`config.mk`:
```
export PLATFORM = asap7
export DESIGN_NAME = arm_fetch_stage_flat
export DESIGN_NICKNAME = d
export VERILOG_FILES = /design/src/rtl/arm_pkg.sv /design/src/rtl/arm_fetch_stage_if.sv /design/src/rtl/arm_pc_reg.sv /design/src/rtl/arm_fetch_stage.sv /design/src/flat_wrapper.sv
export SDC_FILE = /design/constraint.sdc
export NUM_CORES = 1
export LEC_CHECK = 0
export ABC_AREA = 1
export BUFFER_PORTS_ARGS = -buffer_cell BUFx4_ASAP7_75t_R
export CORE_MARGIN = 1
export CORE_UTILIZATION = 25
export CORNER = TC
export DETAILED_ROUTE_END_ITERATION = 8
export PLACE_DENSITY_LB_ADDON = 0.15
export SETUP_SLACK_MARGIN = 15.0
export SYNTH_ARGS = -nofsm -noshare
export SYNTH_HDL_FRONTEND = slang
export SYNTH_SLANG_ARGS = --single-unit
```
`constraint.sdc`:
```
# times in ps, capacitances in fF
create_clock -name clk -period 491 [get_ports clk]
set_clock_uncertainty 15 [all_clocks]
set_input_delay 24.55 -clock clk [delete_from_list [all_inputs] [get_ports clk]]
set_output_delay 24.55 -clock clk [all_outputs]
set_load 1 [all_outputs]
```
`src/rtl/arm_pkg.sv`:
```
// Shared types and constants for the ARM fetch stage and its helpers.
// Latency: none (declarations only).
// Backpressure: none (declarations only).
package arm_pkg;

    localparam int              WORD_W    = 32;
    localparam logic [31:0]     PC_INC    = 32'd4;
    localparam logic [31:0]     NOP_INSTR = 32'd0;

    // Contents of the IF/ID pipeline register.
    typedef struct packed {
        logic [WORD_W-1:0] pc;      // PC+4 of the held instruction
        logic [WORD_W-1:0] instru;  // held instruction word
        logic              valid;   // 0 = bubble
    } if_id_t;

    typedef enum logic {
        RUN  = 1'b0,
        HOLD = 1'b1
    } fetch_state_t;

    // Instruction addresses are word aligned; the low two bits of a
    // redirect target carry no meaning and are dropped.
    function automatic logic [WORD_W-1:0] align_word(input logic [WORD_W-1:0] a);
        return {a[WORD_W-1:2], 2'b00};
    endfunction

endpackage

```
`src/rtl/arm_fetch_stage_if.sv`:
```
// Bundle of fetch-stage control, instruction-memory and IF/ID signals.
// Latency: none (wiring only).
// Backpressure: freeze from the hazard unit is the only stall input.
// Ports (slave = fetch stage side):
//   in : freeze, branch_taken, branch_addr, imem_instru
//   out: imem_addr, if_id_pc, if_id_instru, if_id_valid, fetch_cnt, flush_cnt
interface arm_fetch_if #(
    parameter int CNT_W = 32
);
    import arm_pkg::*;

    logic              freeze;
    logic              branch_taken;
    logic [WORD_W-1:0] branch_addr;
    logic [WORD_W-1:0] imem_addr;
    logic [WORD_W-1:0] imem_instru;
    logic [WORD_W-1:0] if_id_pc;
    logic [WORD_W-1:0] if_id_instru;
    logic              if_id_valid;
    logic [CNT_W-1:0]  fetch_cnt;
    logic [CNT_W-1:0]  flush_cnt;

    // Environment side: hazard unit, execute stage, instruction memory, decode.
    modport master (
        output freeze, branch_taken, branch_addr, imem_instru,
        input  imem_addr, if_id_pc, if_id_instru, if_id_valid, fetch_cnt, flush_cnt
    );

    // Fetch stage side.
    modport slave (
        input  freeze, branch_taken, branch_addr, imem_instru,
        output imem_addr, if_id_pc, if_id_instru, if_id_valid, fetch_cnt, flush_cnt
    );

endinterface

```
`src/rtl/arm_pc_reg.sv`:
```
// Program counter register with +4 increment and branch redirect mux.
// Latency: new PC visible one edge after the request; pc_o is the register itself.
// Backpressure: freeze_i holds the PC unless a branch redirect is present.
// Ports: clk, rst_n; freeze_i, branch_taken_i, branch_addr_i in;
//        pc_o (current PC), pc_inc_o (PC+4, modulo 2^32) out.
module arm_pc_reg
    import arm_pkg::*;
#(
    parameter logic [WORD_W-1:0] RESET_PC = 32'd0
) (
    input  logic              clk,
    input  logic              rst_n,
    input  logic              freeze_i,
    input  logic              branch_taken_i,
    input  logic [WORD_W-1:0] branch_addr_i,
    output logic [WORD_W-1:0] pc_o,
    output logic [WORD_W-1:0] pc_inc_o
);

    logic [WORD_W-1:0] pc_q;
    logic [WORD_W-1:0] pc_d;

    // Natural 32-bit overflow gives the required wrap from FFFF_FFFC to 0.
    assign pc_inc_o = pc_q + PC_INC;
    assign pc_o     = pc_q;

    // Redirect beats freeze: a taken branch must never be lost to a stall.
    always_comb begin
        pc_d = pc_q;
        if (branch_taken_i) begin
            pc_d = align_word(branch_addr_i);
        end else if (!freeze_i) begin
            pc_d = pc_inc_o;
        end
    end

    always_ff @(posedge clk or negedge rst_n) begin
        if (!rst_n) begin
            pc_q <= RESET_PC;
        end else begin
            pc_q <= pc_d;
        end
    end

endmodule

```
`src/rtl/arm_fetch_stage.sv`:
```
// Instruction fetch: PC drives combinational imem, returned word registered into IF/ID.
// Latency: 1 edge PC->IF/ID; a taken branch inserts exactly one bubble.
// Backpressure: freeze holds PC, IF/ID and counters; branch_taken overrides freeze.
// Ports: clk, rst_n (async active-low); bus (arm_fetch_if.slave) carrying
//        freeze/branch_taken/branch_addr/imem_instru in and
//        imem_addr/if_id_pc/if_id_instru/if_id_valid/fetch_cnt/flush_cnt out.
module arm_fetch_stage
    import arm_pkg::*;
#(
    parameter logic [WORD_W-1:0] RESET_PC = 32'd0,
    parameter int                CNT_W    = 32
) (
    input  logic      clk,
    input  logic      rst_n,
    arm_fetch_if.slave bus
);

    localparam logic [CNT_W-1:0] CNT_ONE = {{(CNT_W-1){1'b0}}, 1'b1};
    localparam logic [CNT_W-1:0] CNT_MAX = {CNT_W{1'b1}};

    logic [WORD_W-1:0] pc;
    logic [WORD_W-1:0] pc_inc;

    if_id_t            if_id_q;
    if_id_t            if_id_d;
    logic [CNT_W-1:0]  fetch_cnt_q;
    logic [CNT_W-1:0]  fetch_cnt_d;
    logic [CNT_W-1:0]  flush_cnt_q;
    logic [CNT_W-1:0]  flush_cnt_d;
    fetch_state_t      state_q;
    fetch_state_t      state_d;
    logic              in_hold;
    logic              advance;

    arm_pc_reg #(
        .RESET_PC (RESET_PC)
    ) u_pc_reg (
        .clk            (clk),
        .rst_n          (rst_n),
        .freeze_i       (bus.freeze),
        .branch_taken_i (bus.branch_taken),
        .branch_addr_i  (bus.branch_addr),
        .pc_o           (pc),
        .pc_inc_o       (pc_inc)
    );

    assign advance = !bus.branch_taken && !bus.freeze;

    // ------------------------------------------------------------------
    // IF/ID register and statistics
    // ------------------------------------------------------------------
    always_comb begin
        if_id_d     = if_id_q;
        fetch_cnt_d = fetch_cnt_q;
        flush_cnt_d = flush_cnt_q;
        if (bus.branch_taken) begin
            // The word fetched this cycle is on the wrong path: squash it.
            if_id_d.pc     = '0;
            if_id_d.instru = NOP_INSTR;
            if_id_d.valid  = 1'b0;
            flush_cnt_d    = (flush_cnt_q == CNT_MAX) ? flush_cnt_q : flush_cnt_q + CNT_ONE;
        end else if (advance) begin
            if_id_d.pc     = pc_inc;
            if_id_d.instru = bus.imem_instru;
            if_id_d.valid  = 1'b1;
            fetch_cnt_d    = (fetch_cnt_q == CNT_MAX) ? fetch_cnt_q : fetch_cnt_q + CNT_ONE;
        end
    end

    always_ff @(posedge clk or negedge rst_n) begin
        if (!rst_n) begin
            if_id_q     <= '0;
            fetch_cnt_q <= '0;
            flush_cnt_q <= '0;
        end else begin
            if_id_q     <= if_id_d;
            fetch_cnt_q <= fetch_cnt_d;
            flush_cnt_q <= flush_cnt_d;
        end
    end

    // ------------------------------------------------------------------
    // RUN/HOLD state machine: observability only, drives no port.
    // ------------------------------------------------------------------
    always_ff @(posedge clk or negedge rst_n) begin
        if (!rst_n) begin
            state_q <= RUN;
        end else begin
            state_q <= state_d;
        end
    end

    always_comb begin
        state_d = state_q;
        unique case (state_q)
            RUN:     if (bus.freeze && !bus.branch_taken) state_d = HOLD;
            HOLD:    if (!bus.freeze || bus.branch_taken) state_d = RUN;
            default: state_d = RUN;
        endcase
    end

    always_comb begin
        in_hold = (state_q == HOLD);
    end

    // Being in HOLD means the last edge was a pure freeze, so IF/ID and the
    // PC must not have moved across it.
    a_hold_stable: assert property (@(posedge clk) disable iff (!rst_n)
        in_hold |-> ($stable(if_id_q) && $stable(pc)));

    // ------------------------------------------------------------------
    // Outputs
    // ------------------------------------------------------------------
    assign bus.imem_addr    = pc;
    assign bus.if_id_pc     = if_id_q.pc;
    assign bus.if_id_instru = if_id_q.instru;
    assign bus.if_id_valid  = if_id_q.valid;
    assign bus.fetch_cnt    = fetch_cnt_q;
    assign bus.flush_cnt    = flush_cnt_q;

endmodule

```
`src/flat_wrapper.sv`:
```
// flat-port wrapper written by rule: the top's interface ports become plain ports
module arm_fetch_stage_flat import arm_pkg::*;
#(
    parameter logic [WORD_W-1:0] RESET_PC = 32'd0,
    parameter int                CNT_W    = 32
)
  (clk, rst_n, bus_freeze, bus_branch_taken, bus_branch_addr, bus_imem_instru, bus_imem_addr, bus_if_id_pc, bus_if_id_instru, bus_if_id_valid, bus_fetch_cnt, bus_flush_cnt);
  arm_fetch_if #(.CNT_W(CNT_W)) bus_i ();
  input  logic clk;
  input  logic rst_n;
  input wire logic [$bits(bus_i.freeze)-1:0] bus_freeze;
  input wire logic [$bits(bus_i.branch_taken)-1:0] bus_branch_taken;
  input wire logic [$bits(bus_i.branch_addr)-1:0] bus_branch_addr;
  input wire logic [$bits(bus_i.imem_instru)-1:0] bus_imem_instru;
  output wire logic [$bits(bus_i.imem_addr)-1:0] bus_imem_addr;
  output wire logic [$bits(bus_i.if_id_pc)-1:0] bus_if_id_pc;
  output wire logic [$bits(bus_i.if_id_instru)-1:0] bus_if_id_instru;
  output wire logic [$bits(bus_i.if_id_valid)-1:0] bus_if_id_valid;
  output wire logic [$bits(bus_i.fetch_cnt)-1:0] bus_fetch_cnt;
  output wire logic [$bits(bus_i.flush_cnt)-1:0] bus_flush_cnt;
  assign bus_i.freeze = bus_freeze;
  assign bus_i.branch_taken = bus_branch_taken;
  assign bus_i.branch_addr = bus_branch_addr;
  assign bus_i.imem_instru = bus_imem_instru;
  assign bus_imem_addr = bus_i.imem_addr;
  assign bus_if_id_pc = bus_i.if_id_pc;
  assign bus_if_id_instru = bus_i.if_id_instru;
  assign bus_if_id_valid = bus_i.if_id_valid;
  assign bus_fetch_cnt = bus_i.fetch_cnt;
  assign bus_flush_cnt = bus_i.flush_cnt;
  arm_fetch_stage #(.RESET_PC(RESET_PC), .CNT_W(CNT_W)) u_core (.clk(clk), .rst_n(rst_n), .bus(bus_i));
endmodule
```
After elaboration in Yosys (flattened, before gate mapping)

Index checks and enable logic that the tools add are counted.

Equality and inequality tests: 3
Multiply operators: 0
Bitwise gates (word level): 3
Shift operators: 0
Order comparisons: 0
Add/subtract/negate cells: 3
Muxes and demuxes: 4
Div/mod/pow operators: 0
Reductions and logical operators: 6

Operator list:

| operator                                              | number |
|---|---|
| 2-to-1 mux 65 bit                                     | 2 |
| adder 32 x 1 -> 32 bit, second input constant         | 2 |
| == test 32 bit, second input constant                 | 2 |
| 2-to-1 mux 32 bit                                     | 2 |
| adder 32 x 3 -> 32 bit, second input constant         | 1 |
| NOT 1 bit                                             | 3 |
| AND reduction 3 bit                                   | 1 |
| zero test 1 bit                                       | 2 |
| inequality test 2 x 1 -> 1 bit, second input constant | 1 |
| AND reduction 2 bit                                   | 1 |
| nonzero test 2 bit                                    | 1 |
| logical AND 1 bit                                     | 1 |

Logic and storage cells: 25
Latch bits: 0
RAM bits: 0
Output and inout port bits: 161
Memories: 0
ROM bits: 0
Register bits: 161
Input port bits: 68

Longest topological paths before layout

Depth after elaboration: 4
Mapped depth: 11
Gate-level depth less buffers: 9

Cells and area by module

From an unflattened synthesis, not the netlist that was laid out.

Cell total of the unflattened synthesis: 1,100
Area, all modules: 149.372 um^2

Modules (own cells, without submodules):

| module          | area each (um^2) | cells an instance | sequential area each (um^2) | instances |
|---|---|---|---|---|
| arm_fetch_stage | 111.377          | 801               | 48.901                      | 1 |
| arm_pc_reg      | 37.995           | 299               | 11.372                      | 1 |

Worst setup path before layout

Ideal clock, no wire load.

Kind: flip-flop to flip-flop
From: register u_core.flush_cnt_q[0] (netlist: u_core.bus.flush_cnt[0])
To: register u_core.flush_cnt_q[2] (netlist: u_core.bus.flush_cnt[2])
Stages on the path, launching flop included: 11
Data required time: 450.6 ps
Library setup time: 25.4 ps
Slack: 175.5 ps
Arrival: 275.1 ps
Period minus slack after synthesis: 315.5 ps
Buffers on the path: 2
Path through: DFFASRHQNx1 NOR2x2 NAND2x1 NOR2x2 NAND2x2 OAI21x1 BUFx6f INVx3 BUFx6f NAND2x1 AOI21x1

Longest elaborated chain between the ends: 3
Elaborated cells on any way between the ends: 4
Classes of those cells: add/sub (1); eq/ne (1); bitwise (1); reduce/logical (1)

RTL lines:

| item                                                           | line                  | text |
|---|---|---|
| start, declared                                                | arm_fetch_stage.sv:28 | `logic [CNT_W-1:0] flush_cnt_q;` |
| start signal, assigned                                         | arm_fetch_stage.sv:78 | `flush_cnt_q <= flush_cnt_d;` |
| branches (longest 3 deep; another with adder 32 x 1 -> 32 bit) | -                     |  |

Parallel ways; which one is timed is not known.
A chain may end at the register's enable or synchronous reset.

Worst setup path after layout

From: register u_core.flush_cnt_q[0] (netlist: u_core.bus.flush_cnt[0])
To: register u_core.flush_cnt_q[0] (netlist: u_core.bus.flush_cnt[0])

Same word-level chain as after synthesis.

==> results.toml <==
[finish]
antenna_cells = 0
syn2layout_area_growth_pct = 40.0
drive_above_1_share = 0.355
fin_cells = 1794
design_area_um2 = 196
nNetsFinal = 1675

[synth]
synthFlopType = "DFFASRHQNx1"
syn_area_um2 = 140
synth-simple-area-share = 0.268
synth_cell_type_count = 34
synthXorXnorAreaFrac = 0.0503
synth_comb_area_leader = "simple AND/OR/NAND/NOR gates"
netlist.area_leader.share = 0.427
synth_warnings = 1
ys_seq_elements = 158
seq_area_frac_synth = 0.427
ys_top_cells_by_area = "DFFASRHQNx1 43%, NAND2x1 9.5%, NOR2x1 8.7%"
syn_avg_cell_area_um2 = 0.138
yosysTopAreaCell = "DFFASRHQNx1"
synth_fa_ha_area_frac = 0
synth-compound-area-share = 0.173
synthCells = 1015
async_reset_ff_frac = 1.00

[floorplan]
start_util = 0.252
die_w_um = 25.7
row_count = 87
io_pins = 229
dieArea_um2 = 660
coreArea_um2 = 556
die_h_um = 25.7

[outcome]
status = "complete, no violations"

[critical_path]
critPathLaunchType = "register"
r2r_start = "u_core.bus.flush_cnt[0]"
ff2ff_setup_slack_ps = 117
worstPathRequired_ps = 544
path_buf_inv = 1
arrival_ps = 427
rr_worst_depth = 7
cp.depth = 7
r2r_end = "u_core.bus.flush_cnt[0]"
cp-end-kind = "register"
slowest_delay_ps = 77
path_cells = "NOR2x2 -> NAND2x1 -> NOR2x2 -> NAND2x2 -> OAI21x1 -> BUFx3 -> XOR2x2"
cpLargestDelayFamily = "simple AND/OR/NAND/NOR gates"
cp_slowest_cell = "DFFASRHQNx1"
cp_max_fo = 36
crit_top_cell = "NOR2x2"
crit_type = "register to register"

[timing]
setup-tns-final_ps = 0
holdWs_ps = 7.02
post-route-period-util = 0.761
relSlewSlack = 0.389
setup_viol = 0
report.final.slew_viol_count = 0
max_clock_freq_mhz = 2680
timing_hold_violations_final = 0
period_needed_ps = 374
rsz0062_at_grt = "false"
tightest_slew_ps = 195

[cts]
cts_sinks = 158
cts-root-buf = "BUFx8"
cts.path.max_buffers = 2
insertion_delay_ps = 85
path_clk_slew_ps = 14
cts_tree = "built"
cts_buffers = 17
cts_htree_levels = 4
cts_setup_buffers = 0

[power]
leakagePower_nw = 153
pwr_density_cell_nw_per_um2 = 5450
ir_worst_vdd_v = 0.00204

[placed_design]
place.gp.congestion = 0.526
placed_cells = 1546
place_area_um2 = 173
hpwl_um = 2740
io_buffer_count = 224

[route]
ant_nets = 0
post_drt_wl_per_cell_um = 2.12
drt-pass1-iter-count = 3
vias = 10700
finalWirelength_um = 3800
routed_via_density = 5.97
drt_iter0_drc = 138
drc = 0

[worst_hold_path]
holdPathStages = 6
hold_start = "bus_branch_addr[17]"
hp-class = "primary input to register"
holdPathEnd = "u_core.u_pc_reg.pc_o[17]"

[global_routing]
grt_pass1_vias = 10600
grt_pass1_wl_um = 5900
grt_max_degree = 70
grt-ovfl-total = 0
track_usage = 0.0720

[run]
cap_violations = 0
[logic make-up after synthesis]
| logic type | count (synthesis) |
|---|---|
| AOI/OAI and AO/OA | 198 |
| buffers and inverters | 220 |
| xor gates and xnor gates | 44 |
| and+or+nand+nor | 393 |
| other | 2 |
| DFF | 158 |
[cell usage after synthesis (4+ instances only)]
cell,number
NOR2x2,10
AO21x1,16
AO221x1,4
NAND3x1,21
OAI22x1,10
AOI21x1,17
BUFx3,4
BUFx6f,4
AND3x1,15
NOR2x1,140
OAI21x1,90
AOI22x1,24
DFFASRHQNx1,158
XOR2x2,42
NAND2x1,152
NOR3x1,9
AO22x1,36
AND2x2,26
NAND2x2,5
OR3x1,8
BUFx2,23
BUFx4f,4
INVx1,180
[metrics by stage]
step	worst slack (ps)	total power [mW]	utilization
floorplan	175	0.488	-
global placement	118	0.581	0.311
detailed placement	115	0.582	0.311
CTS	113	1.09	0.353
global route	99.2	1.11	0.353
finish	117	1.07	0.353
[cell type report]
type                    instances  area, um^2
clock buffers                  21        6.07
flip-flops and latches        158        59.9
tie cells                     160        7.00
inverters                     184        8.12
multi-input cells             635        68.8
repair buffers                451        39.8
fillers                      2778         359
clock inverters                11        1.62
well taps                     174        5.07
[state kept, by name, summed over array words and instances (netlist names)]
signal                   cells
u_core.bus.fetch_cnt        32
u_core.bus.flush_cnt        32
u_core.bus.if_id_instru     32
u_core.bus.if_id_pc         31
u_core.u_pc_reg.pc_o        30
u_core.bus.if_id_valid       1
[power breakdown]
group / switching [mW] / internal [mW] / total [mW] / leakage, nW
Clock: 0.190 / 0.275 / 0.466 / 11.0
Sequential: 0.0355 / 0.300 / 0.335 / 24.8
Combinational: 0.132 / 0.138 / 0.270 / 118
Total: 0.358 / 0.713 / 1.07 / 153
[repair_timing]
action / 4_1_cts / 5_1_grt
hold buffers: 216 / 0
endpoints found under the hold margin: 136 / 0
setup endpoints to repair: 0 / 0
[placed cells by master (no fill, tap or decap), drive strengths merged]
| cell type | instances |
|---|---|
| XNOR2 | 2 |
| AO221 | 4 |
| TIELO | 2 |
| AO22 | 36 |
| AOI21 | 17 |
| OAI21 | 90 |
| DFFASRHQN | 158 |
| INV | 193 |
| OR3 | 8 |
| AND2 | 26 |
| BUF | 472 |
| AND4 | 1 |
| OAI22 | 10 |
| NOR3 | 9 |
| AND3 | 15 |
| NOR2 | 150 |
| OA21 | 1 |
| NAND3 | 21 |
| CKINVDC | 2 |
| AND5 | 1 |
| OR2 | 2 |
| TIEHI | 158 |
| OR4 | 3 |
| XOR2 | 42 |
| NAND2 | 157 |
| AO21 | 16 |
| AOI22 | 24 |
[per-layer routing]
layer | global-route usage | routed length, um | vias to the layer above
M6 | 0 | 0 | 0
M4 | 0.0298 | 263 | 148
M7 | 0 | 0 | -
M5 | 0.0234 | 139 | 2
M3 | 0.140 | 1800 | 425
M1 | - | - | 4198
M2 | 0.160 | 1600 | 5945
[worst max path at each step]
stage	to	from	slack (ps)
after global placement	u_core.bus.flush_cnt[0]	u_core.bus.flush_cnt[0]	118
after floorplan	u_core.bus.flush_cnt[2]	u_core.bus.flush_cnt[0]	175
after global routing	u_core.u_pc_reg.pc_o[26]	u_core.u_pc_reg.pc_o[2]	99
after detailed placement	u_core.bus.flush_cnt[0]	u_core.bus.flush_cnt[0]	115
final	u_core.bus.flush_cnt[0]	u_core.bus.flush_cnt[0]	117
after CTS	u_core.bus.flush_cnt[19]	u_core.bus.flush_cnt[0]	113
[worst min-delay path: stages]
cell and delay (ps):
BUFx2 15, BUFx4 24, BUFx2 19, AOI22x1 10
BUFx2 18, OAI21x1 7
Note: power is estimated with default switching activity, not from simulation.
